==> src/rtl/eth_fcs_pad.sv <==
// Ethernet frame tail stage: forwards frame bytes, zero-pads to the minimum length,
// drops over-length bytes and appends the reflected CRC-32 FCS, LS byte first.
module eth_fcs_pad #(
    parameter int MIN_FRAME = 60,
    parameter int MAX_FRAME = 1514
) (
    input  logic       clk,
    input  logic       reset_n,
    input  logic [7:0] in_data,
    input  logic       in_valid,
    output logic       in_ready,
    input  logic       in_start,
    input  logic       in_last,
    output logic [7:0] out_data,
    output logic       out_valid,
    input  logic       out_ready,
    output logic       out_start,
    output logic       out_last,
    output logic       err_pulse
);

    typedef enum logic [1:0] {IDLE, PASS, PAD, FCS} state_t;

    localparam logic [31:0] POLY  = 32'hEDB88320;
    localparam logic [10:0] MIN_C = 11'(MIN_FRAME);
    localparam logic [10:0] MAX_C = 11'(MAX_FRAME);

    function automatic logic [31:0] crc_byte(input logic [31:0] c, input logic [7:0] d);
        logic [31:0] r;
        r = c ^ {24'h0, d};
        for (int i = 0; i < 8; i++)
            r = r[0] ? ((r >> 1) ^ POLY) : (r >> 1);
        return r;
    endfunction

    function automatic logic [10:0] sat_inc(input logic [10:0] c);
        return (c >= MAX_C) ? MAX_C : c + 11'd1;
    endfunction

    state_t      state, state_n;
    logic [10:0] cnt, cnt_n;
    logic [31:0] crc, crc_n, crc_eff, fcs_word;
    logic [1:0]  fcs_idx, fcs_idx_n;
    logic        ovf, ovf_n;
    logic        out_fcs, ofcs_n;
    logic [7:0]  od_n;
    logic        ov_n, os_n, ol_n, err_n;
    logic        slot_free, out_fire, in_fire;

    assign slot_free = !out_valid || out_ready;
    assign out_fire  = out_valid && out_ready;
    assign in_ready  = reset_n && (state == IDLE || state == PASS) && slot_free;
    assign in_fire   = in_valid && in_ready;

    // The byte leaving the output register this cycle is folded in before an FCS byte is formed.
    assign crc_eff  = (out_fire && !out_fcs) ? crc_byte(crc, out_data) : crc;
    assign fcs_word = ~crc_eff;

    always_comb begin
        state_n   = state;
        cnt_n     = cnt;
        crc_n     = crc_eff;
        fcs_idx_n = fcs_idx;
        ovf_n     = ovf;
        err_n     = 1'b0;
        od_n      = out_data;
        ov_n      = out_valid && !out_ready;
        os_n      = out_start;
        ol_n      = out_last;
        ofcs_n    = out_fcs;
        unique case (state)
            IDLE: begin
                if (in_fire) begin
                    if (!in_start) begin
                        err_n = 1'b1;
                    end else begin
                        od_n      = in_data;
                        ov_n      = 1'b1;
                        os_n      = 1'b1;
                        ol_n      = 1'b0;
                        ofcs_n    = 1'b0;
                        cnt_n     = 11'd1;
                        ovf_n     = 1'b0;
                        fcs_idx_n = 2'd0;
                        if (in_last)
                            state_n = (11'd1 < MIN_C) ? PAD : FCS;
                        else
                            state_n = PASS;
                    end
                end
            end
            PASS: begin
                if (in_fire) begin
                    if (in_start)
                        err_n = 1'b1;
                    if (cnt >= MAX_C) begin
                        // Over-length bytes are swallowed; flag only the first one.
                        if (!ovf)
                            err_n = 1'b1;
                        ovf_n = 1'b1;
                        if (in_last)
                            state_n = FCS;
                    end else begin
                        od_n   = in_data;
                        ov_n   = 1'b1;
                        os_n   = 1'b0;
                        ol_n   = 1'b0;
                        ofcs_n = 1'b0;
                        cnt_n  = sat_inc(cnt);
                        if (in_last)
                            state_n = (sat_inc(cnt) < MIN_C) ? PAD : FCS;
                    end
                end
            end
            PAD: begin
                if (slot_free) begin
                    od_n   = 8'h00;
                    ov_n   = 1'b1;
                    os_n   = 1'b0;
                    ol_n   = 1'b0;
                    ofcs_n = 1'b0;
                    cnt_n  = sat_inc(cnt);
                    if (sat_inc(cnt) >= MIN_C)
                        state_n = FCS;
                end
            end
            FCS: begin
                if (slot_free) begin
                    if (out_valid && out_last) begin
                        state_n = IDLE;
                        crc_n   = 32'hFFFFFFFF;
                    end else begin
                        od_n      = fcs_word[{fcs_idx, 3'b000} +: 8];
                        ov_n      = 1'b1;
                        os_n      = 1'b0;
                        ol_n      = (fcs_idx == 2'd3);
                        ofcs_n    = 1'b1;
                        fcs_idx_n = fcs_idx + 2'd1;
                    end
                end
            end
            default: state_n = IDLE;
        endcase
    end

    // Output register stage
    always_ff @(posedge clk or negedge reset_n) begin
        if (!reset_n) begin
            state     <= IDLE;
            cnt       <= '0;
            crc       <= 32'hFFFFFFFF;
            fcs_idx   <= '0;
            ovf       <= 1'b0;
            out_fcs   <= 1'b0;
            out_data  <= '0;
            out_valid <= 1'b0;
            out_start <= 1'b0;
            out_last  <= 1'b0;
            err_pulse <= 1'b0;
        end else begin
            state     <= state_n;
            cnt       <= cnt_n;
            crc       <= crc_n;
            fcs_idx   <= fcs_idx_n;
            ovf       <= ovf_n;
            out_fcs   <= ofcs_n;
            out_data  <= od_n;
            out_valid <= ov_n;
            out_start <= os_n;
            out_last  <= ol_n;
            err_pulse <= err_n;
        end
    end

endmodule

==> config.mk <==
export PLATFORM = asap7
export DESIGN_NAME = eth_fcs_pad
export DESIGN_NICKNAME = d
export VERILOG_FILES = /design/src/rtl/eth_fcs_pad.sv
export SDC_FILE = /design/constraint.sdc
export NUM_CORES = 1
export LEC_CHECK = 0
export ABC_AREA = 1
export BUFFER_PORTS_ARGS = -buffer_cell BUFx3_ASAP7_75t_R
export CAP_MARGIN = 20
export CORE_UTILIZATION = 40
export CORNER = BC
export DETAILED_ROUTE_END_ITERATION = 10
export PLACE_DENSITY_LB_ADDON = 0.1
export SLEW_MARGIN = 20
export SYNTH_ARGS = -nofsm -noshare
export SYNTH_HDL_FRONTEND = slang
export SYNTH_SLANG_ARGS = --single-unit
export TNS_END_PERCENT = 10
==> constraint.sdc <==
# times in ps, capacitances in fF
create_clock -name clk -period 240 [get_ports clk]
set_input_delay 60 -clock clk [delete_from_list [all_inputs] [get_ports clk]]
set_output_delay 60 -clock clk [all_outputs]
set_load 0.5 [all_outputs]
# After elaboration in Yosys (flattened, before gate mapping)
# Index checks and enable logic that the tools add are counted.
# W data, S select, Z words.
dict set report totals {
  reg_bits 61
  in_bits 14
  out_inout_bits 13
  elab_cells 142
}
dict set report op_classes {
  shift 1
  n_mux 79
  bitwise_logic 10
  eq_ne 15
  order_cmp 3
  n_reduce_logical 21
  addsub 2
}
# operator n
set op_table {}
lappend op_table {{$mux W32} 12}
lappend op_table {{$not A13 Y14} 8}
lappend op_table {{$mux W11} 6}
lappend op_table {{$mux W8} 7}
lappend op_table {{$pmux W11 S3} 1}
lappend op_table {{$not A32 Y32} 1}
lappend op_table {{$pmux W8 S4} 1}
lappend op_table {{$shiftx A32 B6 Y8} 1}
lappend op_table {{$xor A32 B8 Y32} 1}
lappend op_table {{$mux W2} 15}
lappend op_table {{$mux W1} 29}
lappend op_table {{$ne A2 B2 Y1 const B} 10}
lappend op_table {{$pmux W1 S4} 4}
lappend op_table {{$add A11 B1 Y11 const B} 1}
lappend op_table {{$ge A11 B11 Y1 const B} 1}
lappend op_table {{$ge A11 B6 Y1 const B} 1}
lappend op_table {{$lt A11 B6 Y1 const B} 1}
lappend op_table {{$reduce_and A5 Y1} 2}
lappend op_table {{$pmux W2 S4} 1}
lappend op_table {{$reduce_and A8 Y1} 1}
lappend op_table {{$logic_and A1 B1 Y1} 7}
lappend op_table {{$reduce_and A7 Y1} 1}
lappend op_table {{$eq A2 B2 Y1 const B} 3}
lappend op_table {{$reduce_and A6 Y1} 1}
lappend op_table {{other kinds (10)} 15}

# Longest topological paths before layout
# Gate-level depths: netlist of run 1.
dict set report depth {
  ltp_word 23
  ltp_mapped 11
  ltp_nobuf 11
}

# Least setup slack after synthesis of run 1
# OpenSTA, ideal clock, no wires.
dict set report synth_path {
  path_type {register to register}
  start {reg out_data[0]}
  end {reg out_data[1]}
  setup_time_ps 15.0
  setup_slack_ps -1.1
  required_time_ps 225.0
  path_buffers 0
  arrival_time_ps 226.1
  path_stages_with_launch 9
  period_less_slack_ps 241.1
  cell_sequence {DFFASRHQNx1 > XOR2x2 > XOR2x2 > XOR2x2 > XOR2x1 > AO21x1 > NAND2x1 > NAND2x1 > AOI21x1}
}
dict set report synth_via {
  elab_chain_cells 19
}
# element line
set synth_lines {}
lappend synth_lines {{start: declaration} 14} ;# output logic [7:0] out_data,
lappend synth_lines {{start signal: assignment} 167} ;# out_data <= od_n;
lappend synth_lines {{$xor A32 B8 Y32 *} 30} ;# r = c ^ {24'h0, d};
lappend synth_lines {{$mux W32 *} 32} ;# r = r[0] ? ((r >> 1) ^ POLY) : (r >> 1);
lappend synth_lines {{$not A13 Y14 (no line)} -}
lappend synth_lines {{$mux W32 * (2 in series)} 32}
lappend synth_lines {{$not A13 Y14 (no line)} -}
lappend synth_lines {{$mux W32 *} 32}
lappend synth_lines {{$not A13 Y14 (no line)} -}
lappend synth_lines {{$mux W32 *} 32}
lappend synth_lines {{$not A13 Y14 (no line)} -}
lappend synth_lines {{$mux W32 * (3 in series)} 32}
lappend synth_lines {{$mux W32 *} 56} ;# assign crc_eff = (out_fire && !out_fcs) ? crc_byte(crc, out_data) : crc;
lappend synth_lines {{$not A32 Y32 *} 57} ;# assign fcs_word = ~crc_eff;
lappend synth_lines {{$shiftx A32 B6 Y8 *} 133} ;# od_n = fcs_word[{fcs_idx, 3'b000} +: 8];
lappend synth_lines {{$mux W8 *} 129} ;# if (out_valid && out_last) begin
lappend synth_lines {{$mux W8 *} 128} ;# if (slot_free) begin
lappend synth_lines {{$pmux W8 S4 *} 71} ;# unique case (state)
# Mark *: on every way between the ends. The rest lies on a longest branch, timed or not. The select of a mux whose other input is x is not followed.
# A chain may end at the register's enable or synchronous reset.

# Worst setup path in the final report of run 1
dict set report layout_path {
  start {reg out_data[1]}
  end {reg out_data[7]}
}
dict set report layout_via {
  elab_chain_cells 19
  elab_cells_between_ends 20
  cone_classes {1 x shift; 12 x mux; 7 x bitwise}
}
# element line
set layout_lines {}
lappend layout_lines {{$xor A32 B8 Y32 *} 30}
lappend layout_lines {{$mux W32 * (3 in series)} 32}
lappend layout_lines {{$not A13 Y14 (no line)} -}
lappend layout_lines {{$mux W32 *} 32}
lappend layout_lines {{$not A13 Y14 (no line)} -}
lappend layout_lines {{$mux W32 * (2 in series)} 32}
lappend layout_lines {{$not A13 Y14 (no line)} -}
lappend layout_lines {{$mux W32 *} 32}
lappend layout_lines {{$not A13 Y14 (no line)} -}
lappend layout_lines {{$mux W32 *} 32}
lappend layout_lines {{$mux W32 *} 56}
lappend layout_lines {{$not A32 Y32 *} 57}
lappend layout_lines {{$shiftx A32 B6 Y8 *} 133}
lappend layout_lines {{$mux W8 *} 129}
lappend layout_lines {{$mux W8 *} 128}
lappend layout_lines {{$pmux W8 S4 *} 71}
# Marks and branches as above.

==> flow_metrics.env, run 1 <==
export IMPL_status="completed"
export IMPL_drive_above_1_share_pct=32.7
export IMPL_first_iter_violations=70
export IMPL_port_buffers=26
export IMPL_grt_pass1_wl_um=2450
export IMPL_h_tree_depth=3
export IMPL_start_util_pct=40.5
export IMPL_via_per_inst=6.46
export IMPL_grt_pass1_vias=4682
export IMPL_start_kind="register"
export IMPL_clkLatencyLatePin_ps=48
export IMPL_rows=49
export IMPL_fin_crit_sh_pct=99.7
export IMPL_nets=690
export IMPL_crit_type="reg2reg"
export IMPL_antenna_left=0
export IMPL_finalSetupTns_ps=0
export IMPL_worstPathRequired_ps=272
export IMPL_period_needed_ps=239
export IMPL_wl_m4_um=108
export IMPL_syn_avg_cell_area_um2=0.133
export IMPL_dr_pass1_iters=4
export IMPL_cts_root_buf="BUFx4"
export IMPL_setup_viol=0
export IMPL_cts_path_max_buffers=2
export IMPL_synthCells=536
export IMPL_die_h_um=15.3
export IMPL_hp_class="in2reg"
export IMPL_postSynthRegisterBits=61
export IMPL_crit_arrival_ps=272
export IMPL_dr_wl_m3_um=788
export IMPL_numCtsBuffers=9
export IMPL_hpwl_um=1240
export IMPL_ys_warn_count=1
export IMPL_pin_count=27
export IMPL_drv_slew=0
export IMPL_clock_skew_ps=3.84
export IMPL_grtUsageTotal_pct=8.54
export IMPL_rsz0062_at_grt="yes"
export IMPL_layout_cells_non_filler=779
export IMPL_area_growth_pct=19.5
export IMPL_routed_wl_um=1570
export IMPL_coreArea_um2=176
export IMPL_maxCapViolCount=0
export IMPL_gp_congestion=0.547
export IMPL_netlist_area_um2=71.2
export IMPL_ys_seq_area_share_pct=32.5
export IMPL_cts_tree="built"
export IMPL_die_area_um2=235
export IMPL_fmax_mhz=4180
export IMPL_critPathMaxFanout=4
export IMPL_place_inst=761
export IMPL_grt_max_degree=62
export IMPL_grt_overflow_total=0
export IMPL_die_w_um=15.3
export IMPL_end_kind="register"
export IMPL_diodes=0
export IMPL_drc=0
export IMPL_wl_per_cell_um=2.02
export IMPL_hold_buffers=0
export IMPL_vias=5031
export IMPL_clk_pin_slew_ps=19
export IMPL_wl_m2_um=645
export IMPL_yosysUniqueCellTypes=35
export IMPL_hold_viol_final=0
export IMPL_tightest_slew_ps=155
export IMPL_cts_sinks=61
export IMPL_relSlewSlack_pct=51.5
[final cells by class]
cell class	count	area [um^2]
inverters	67	3.02
tie cells	61	2.67
fillers	971	90.6
well taps	98	2.86
clock buffers	14	1.81
multi-input cells	394	43.9
clock inverters	2	0.146
repair buffers	82	7.58
flip-flops and latches	61	23.1
[synth_stat cells]
cell type    count  area [um^2]
BUFx4f           2        0.233
AO32x1           1        0.117
TIEHIx1          1       0.0437
BUFx3            3        0.262
BUFx2            6        0.437
BUFx8            1        0.175
XNOR2x2          6        0.962
NAND3x1          8         1.28
DFFASRHQNx1     61         23.1
AOI21x1         39         4.55
NAND2x2          1        0.146
BUFx6f           1        0.146
NOR2x2           2        0.292
NAND2x1         58         5.07
OA21x2          12         1.22
INVx1           62         2.71
OR4x1            1        0.102
OAI22x1          2        0.292
AND4x1           2        0.204
OR3x1            5        0.437
AND3x1           8        0.700
AO21x1          50         4.37
NOR2x1          54         4.72
OAI21x1         34         3.97
XOR2x2          63         10.1
AO221x1          1        0.146
AND2x2          29         2.54
XOR2x1           2        0.350
AO21x2           1        0.102
AO22x1           7        0.919
OA211x2          3        0.350
AOI22x1          1        0.146
INVx2            5        0.292
AND3x4           1        0.204
NOR3x1           3        0.481
[cells in the final DEF (no fill, tap or decap), types with 9 or more instances in the layout]
cell and count:
AND2x2 29, AO21x1 50, AOI21x1 39, BUFx3 75, BUFx4 9, DFFASRHQNx1 61, INVx1 62, NAND2x1 57
NOR2x1 53, OA21x2 12, OAI21x1 34, TIEHIx1 61, XOR2x2 63
[sequential cells by signal, summed over array words and instances (netlist names), 2 cells and up]
| register | flops |
|---|---|
| crc | 32 |
| fcs_idx | 2 |
| out_data | 8 |
| state | 2 |
| cnt | 11 |
[cells by family (layout without fill, tap and decap cells)]
family                 count (synthesis)  after routing  share of synthesized area [%]
XOR/XNOR                              71             71                           16.0
AND/OR/NAND/NOR                      172            172                           22.7
buffers and inverters                 80            165                           5.98
flip-flops                            61             61                           32.5
AO/OA/AOI/OAI                        151            151                           22.7
other                                  1             61                         0.0614
[metal layers]
metal / vias to the layer above / global-route usage, % / part of all wire, %
M1: 1944 / - / -
M2: 2855 / 20.3 / 41
M3: 199 / 17.3 / 50
M4: 33 / 2.20 / 6.9
M5: 0 / 1.84 / 1.9
M6: 0 / 0 / 0
M7: - / 0 / 0
[what timing repair did]
item	CTS	global route
setup endpoints to repair	0	24
endpoints found under the hold margin	0	0
gates resized for setup	0	3
setup buffers	0	2
[through the flow]
| step | setup WS [ps] | utilization (%) | hold slack (ps) | area [um^2] |
|---|---|---|---|---|
| final | 0.701 | 48.4 | 25.1 | 85.1 |
| after CTS | 0.330 | 48.2 | 23.8 | 84.8 |
| after global placement | 1.80 | 47.1 | 37.6 | 82.8 |
| after global routing | -3.87 | 48.4 | 21.5 | 85.1 |
| after floorplan | -0.612 | - | 34.2 | 73.8 |
| after detailed placement | -0.292 | 47.1 | 38.2 | 82.8 |
[critical path: stages (launching register included)]
cell and delay [ps]:
DFFASRHQNx1 49, XOR2x2 34, XOR2x2 33, XOR2x2 32
XOR2x2 23, AO21x1 20, OAI21x1 11, NAND2x1 9
AOI21x1 9
[final timing paths]
path,start,end,slack [ps],cells past startpoint
max,out_data[1],out_data[7],0.7,8
min,in_data[3],out_data[3],25,3
max reg2reg,out_data[1],out_data[7],0.7,8
min reg2reg,out_fcs,out_fcs,38,1
max in group asynchronous,reset_n,crc[25],130,2
min in group asynchronous,reset_n,out_data[6],27,2
Power of run 1 is left out: the tool's default activity adds up to more than one toggle a clock period on the data nets, which glitch-free logic cannot reach.
==> run 2, diff against run 1 <==
--- a/config.mk
+++ b/config.mk
@@ -11,7 +11,7 @@
 export CORE_UTILIZATION = 40
 export CORNER = BC
 export DETAILED_ROUTE_END_ITERATION = 10
-export PLACE_DENSITY_LB_ADDON = 0.1
+export PLACE_DENSITY = 0.68
 export SLEW_MARGIN = 20
 export SYNTH_ARGS = -nofsm -noshare
 export SYNTH_HDL_FRONTEND = slang
==> constraint.sdc (replaced) <==
# times in ps, capacitances in fF
create_clock -name clk -period 210 [get_ports clk]
set_input_delay 52.5 -clock clk [delete_from_list [all_inputs] [get_ports clk]]
set_output_delay 52.5 -clock clk [all_outputs]
set_load 0.5 [all_outputs]
==> flow_metrics.env, run 2 (same netlist as run 1, synthesis figures left out) <==
export IMPL_slowest_stage="DFFASRHQNx1"
export IMPL_critPathMaxFanout=4
export IMPL_status="finished with violations"
export IMPL_end_kind="register"
export IMPL_n_fill_cell=885
export IMPL_wl_per_cell_um=1.92
export IMPL_final_cell_mix="137 x BUFx3, 63 x XOR2x2, 61 x INVx1, 61 x DFFASRHQNx1, 61 x TIEHIx1"
export IMPL_wl_m4_um=143
export IMPL_relSlewSlack_pct=66.5
export IMPL_rsz0062_at_grt="yes"
export IMPL_drive_above_1_share_pct=39.8
export IMPL_clk_pin_slew_ps=16
export IMPL_cpMostUsedCell="XOR2x2"
export IMPL_crit_type="reg2reg"
export IMPL_pin_count=27
export IMPL_fin_crit_sh_pct=110
export IMPL_hold_buffers=0
export IMPL_area_growth_pct=28.8
export IMPL_die_w_um=15.3
export IMPL_h_tree_depth=3
export IMPL_largest_register_ffs=32
export IMPL_coreArea_um2=176
export IMPL_critPathMaxStageDelay_ps=45
export IMPL_cts_tree="built"
export IMPL_layout_cells_non_filler=846
export IMPL_start_kind="register"
export IMPL_mostFrequentLayoutCell="BUFx3"
export IMPL_die_area_um2=235
export IMPL_hp_class="in2reg"
export IMPL_wl_m2_um=593
export IMPL_fmax_mhz=4340
export IMPL_first_iter_violations=115
export IMPL_grt_pass1_vias=5122
export IMPL_hpwl_um=1280
export IMPL_die_h_um=15.3
export IMPL_crit_path_cell_trace="BUFx3 > XNOR2x2 > XOR2x2 > XOR2x2 > XOR2x2 > AOI21x1 > AOI22x1 > NAND2x1 > AOI21x1"
export IMPL_reg_largest_list="crc x32, cnt x11, out_data x8"
export IMPL_dr_pass1_iters=4
export IMPL_dp_slack_ps=-18.6
export IMPL_cts_sinks=61
export IMPL_gp_congestion=0.564
export IMPL_clock_skew_ps=2.71
export IMPL_drv_slew=0
export IMPL_setup_slack_ps=-20.4
export IMPL_nets=758
export IMPL_crit_arrival_ps=265
export IMPL_grtUsageTotal_pct=8.82
export IMPL_drc=0
export IMPL_vias=5456
export IMPL_maxCapViolCount=0
export IMPL_dr_wl_m3_um=856
export IMPL_diodes=0
export IMPL_start_util_pct=40.5
export IMPL_setup_viol=29
export IMPL_worstPathRequired_ps=245
export IMPL_clkLatencyLatePin_ps=47
export IMPL_port_buffers=26
export IMPL_via_per_inst=6.45
export IMPL_routed_wl_um=1630
export IMPL_hold_viol_final=0
export IMPL_cts_root_buf="BUFx4"
export IMPL_cts_path_max_buffers=2
export IMPL_antenna_left=0
export IMPL_grt_pass1_wl_um=2570
export IMPL_fin_util_pct=52.2
export IMPL_grt_max_degree=62
export IMPL_regMostFlops="crc"
export IMPL_finalSetupTns_ps=-336
export IMPL_violations="setup timing"
export IMPL_crit_family="XOR/XNOR gates"
export IMPL_numCtsBuffers=9
export IMPL_place_inst=823
export IMPL_crit_buf_inv=1
export IMPL_rows=49
export IMPL_period_needed_ps=230
export IMPL_tightest_slew_ps=107
export IMPL_grt_overflow_total=0
[run 2: path summary, 6_finish.rpt]
kind	slack [ps]	endpoint	from	depth (start not counted)
worst max-delay path	-20	out_data[2]	out_data[0]	9
worst min-delay path	19	out_data[1]	in_data[1]	3
worst max register to register	-20	out_data[2]	out_data[0]	9
worst min register to register	38	ovf	ovf	1
max in group asynchronous	128	crc[21]	reset_n	2
min in group asynchronous	22	cnt[10]	reset_n	2
[run 2: layout make-up]
type,instances,area [um^2],share of cell area [%]
multi-input cells,394,44.3,48.3
flip-flops and latches,61,23.1,25.2
repair buffers,150,13.9,15.1
inverters,67,3.02,3.29
well taps,98,2.86,3.12
tie cells,61,2.67,2.91
clock buffers,13,1.74,1.89
clock inverters,2,0.160,0.175
[run 2: worst reg2reg max path, stage delays in order, from the launching register on]
cell         delay, ps
DFFASRHQNx1         45
BUFx3               17
XNOR2x2             27
XOR2x2              26
XOR2x2              32
XOR2x2              28
AOI21x1              9
AOI22x1             14
NAND2x1             10
AOI21x1             10
[run 2: routing by layer]
layer	global-route usage, %	up-vias	part of all wire [%]
M1	-	2079	-
M2	20.3	3056	36
M3	18.6	287	53
M4	1.55	34	8.8
M5	2.27	0	2.0
M6	0	0	0
M7	0	-	0
[run 2: per-stage QoR]
stage | hold WS, ps | area (um^2)
floorplan | 26.7 | 73.8
global placement | 36.3 | 88.6
detailed placement | 37.0 | 88.6
CTS | 17.1 | 91.2
global route | 15.0 | 91.7
finish | 18.5 | 91.7
[run 2: repair_timing]
action	in CTS	in global routing
resized for setup	3	7
endpoints found under the hold margin	0	0
setup buffers	7	1
endpoints found under the setup margin	30	38
pin swaps	17	12
Power of run 2 is left out for the same reason.
==> run 3, diff against run 2 <==
--- a/config.mk
+++ b/config.mk
@@ -11,7 +11,7 @@
 export CORE_UTILIZATION = 40
 export CORNER = BC
 export DETAILED_ROUTE_END_ITERATION = 10
-export PLACE_DENSITY = 0.68
+export PLACE_DENSITY_LB_ADDON = 0.2
 export SLEW_MARGIN = 20
 export SYNTH_ARGS = -nofsm -noshare
 export SYNTH_HDL_FRONTEND = slang
==> flow_metrics.env, run 3 (same netlist as run 1, synthesis figures left out) <==
export IMPL_drv_slew=0
export IMPL_hp_class="in2reg"
export IMPL_largest_register_ffs=32
export IMPL_regMostFlops="crc"
export IMPL_fin_crit_sh_pct=112
export IMPL_setup_slack_ps=-25.0
export IMPL_start_util_pct=40.5
export IMPL_final_cell_mix="142 x BUFx3, 63 x XOR2x2, 61 x INVx1, 61 x DFFASRHQNx1, 61 x TIEHIx1"
export IMPL_maxCapViolCount=0
export IMPL_worstPathRequired_ps=245
export IMPL_cpMostUsedCell="OAI21x1"
export IMPL_area_growth_pct=28.3
export IMPL_grt_pass1_wl_um=2600
export IMPL_crit_path_cell_trace="BUFx3 > XNOR2x2 > XOR2x2 > XOR2x2 > NOR2x1 > OAI21x1 > OAI21x1 > NOR2x1 > OAI21x1 > AOI21x1"
export IMPL_wl_m2_um=679
export IMPL_crit_arrival_ps=270
export IMPL_crit_buf_inv=1
export IMPL_gp_congestion=0.553
export IMPL_wl_m4_um=121
export IMPL_hp_start="in_data[5]"
export IMPL_first_iter_violations=55
export IMPL_dr_pass1_iters=4
export IMPL_cts_root_buf="BUFx4"
export IMPL_hold_viol_final=0
export IMPL_reg_largest_list="crc x32, cnt x11, out_data x8"
export IMPL_h_tree_depth=3
export IMPL_cts_path_max_buffers=2
export IMPL_start_kind="register"
export IMPL_crit_type="reg2reg"
export IMPL_crit_family="XOR/XNOR gates"
export IMPL_layout_cells_non_filler=852
export IMPL_status="finished with violations"
export IMPL_tightest_slew_ps=99.3
export IMPL_hold_ws_ps=15.9
export IMPL_clock_skew_ps=3.43
export IMPL_vias=5415
export IMPL_clkLatencyLatePin_ps=48
export IMPL_period_needed_ps=235
export IMPL_setup_viol=35
export IMPL_port_buffers=26
export IMPL_dr_wl_m3_um=823
export IMPL_die_w_um=15.3
export IMPL_fmax_mhz=4260
export IMPL_fin_util_pct=52.0
export IMPL_critPathMaxStageDelay_ps=50
export IMPL_grtUsageTotal_pct=9.07
export IMPL_grt_max_degree=38
export IMPL_violations="setup timing"
export IMPL_wl_per_cell_um=1.95
export IMPL_antenna_left=0
export IMPL_nets=763
export IMPL_hpwl_um=1340
export IMPL_numCtsBuffers=9
export IMPL_cts_sinks=61
export IMPL_startpoint="out_data[0]"
export IMPL_reg2reg_depth=10
export IMPL_grt_overflow_total=0
export IMPL_cts_tree="built"
export IMPL_r2r_start="out_data[0]"
export IMPL_die_area_um2=235
export IMPL_critPathMaxFanout=4
export IMPL_diodes=0
export IMPL_clk_pin_slew_ps=19
export IMPL_dp_slack_ps=-19.8
export IMPL_min_delay_path_depth=3
export IMPL_drc=0
export IMPL_end_kind="register"
export IMPL_rows=49
export IMPL_pin_count=27
export IMPL_place_inst=828
export IMPL_slowest_stage="DFFASRHQNx1"
export IMPL_drive_above_1_share_pct=39.5
export IMPL_path_depth=10
export IMPL_mostFrequentLayoutCell="BUFx3"
export IMPL_die_h_um=15.3
export IMPL_routed_wl_um=1660
export IMPL_rsz0062_at_grt="yes"
export IMPL_coreArea_um2=176
export IMPL_relSlewSlack_pct=69.0
export IMPL_via_per_inst=6.36
export IMPL_grt_pass1_vias=4953
-- run 3: changes by cell type in the layout (fill, tap and decap cells not counted), moves of 2 or more --
cell    change
INVx3       +2
BUFx3       +5
BUFx12      -2
INVx4       +2
NOR2x1      +3
BUFx6f      -2
INVx5       +2
BUFx4f      +2
NOR2x2      -3
BUFx8       -2
-- run 3: routing by layer --
layer | GRT usage, % | share of wire, % | vias to the layer above
M7 | 0 | 0 | -
M6 | 0 | 0 | 0
M5 | 2.16 | 2.1 | 0
M4 | 1.94 | 7.3 | 30
M3 | 18.0 | 50 | 243
M2 | 22.1 | 41 | 3051
M1 | - | - | 2091
-- run 3: path summary, 6_finish.rpt --
kind                       slack, ps          end
setup / recovery                 -25  out_data[6]
hold / removal                    16  out_data[5]
setup reg to reg                 -25  out_data[6]
hold reg to reg                   37          ovf
max in group asynchronous         73       crc[2]
min in group asynchronous         27  out_data[6]
-- run 3: layout make-up --
cell class              instances  area [um^2]
fillers                       947         84.4
multi-input cells             394         43.9
flip-flops and latches         61         23.1
repair buffers                155         14.3
inverters                      67         3.03
well taps                      98         2.86
tie cells                      61         2.67
clock buffers                   9        0.919
clock inverters                 7        0.612
-- run 3: metrics by stage --
step	instance area, um^2	TNS [ps]
after floorplan	73.8	-845
after global placement	88.9	-321
after detailed placement	88.9	-373
after CTS	90.9	-377
after global routing	91.3	-622
final	91.3	-378
-- run 3: worst register-to-register path, stage delays in order (launching register included) --
cell and delay [ps]:
DFFASRHQNx1 50, BUFx3 17, XNOR2x2 27, XOR2x2 27, XOR2x2 30, NOR2x1 15, OAI21x1 13, OAI21x1 11
NOR2x1 12, OAI21x1 10, AOI21x1 9
-- run 3: what timing repair did --
action	4_1_cts	5_1_grt
setup buffers	4	4
pin swaps	15	11
hold buffers	0	0
resized for setup	4	3
setup endpoints to repair	34	45
Power of run 3 is left out for the same reason.
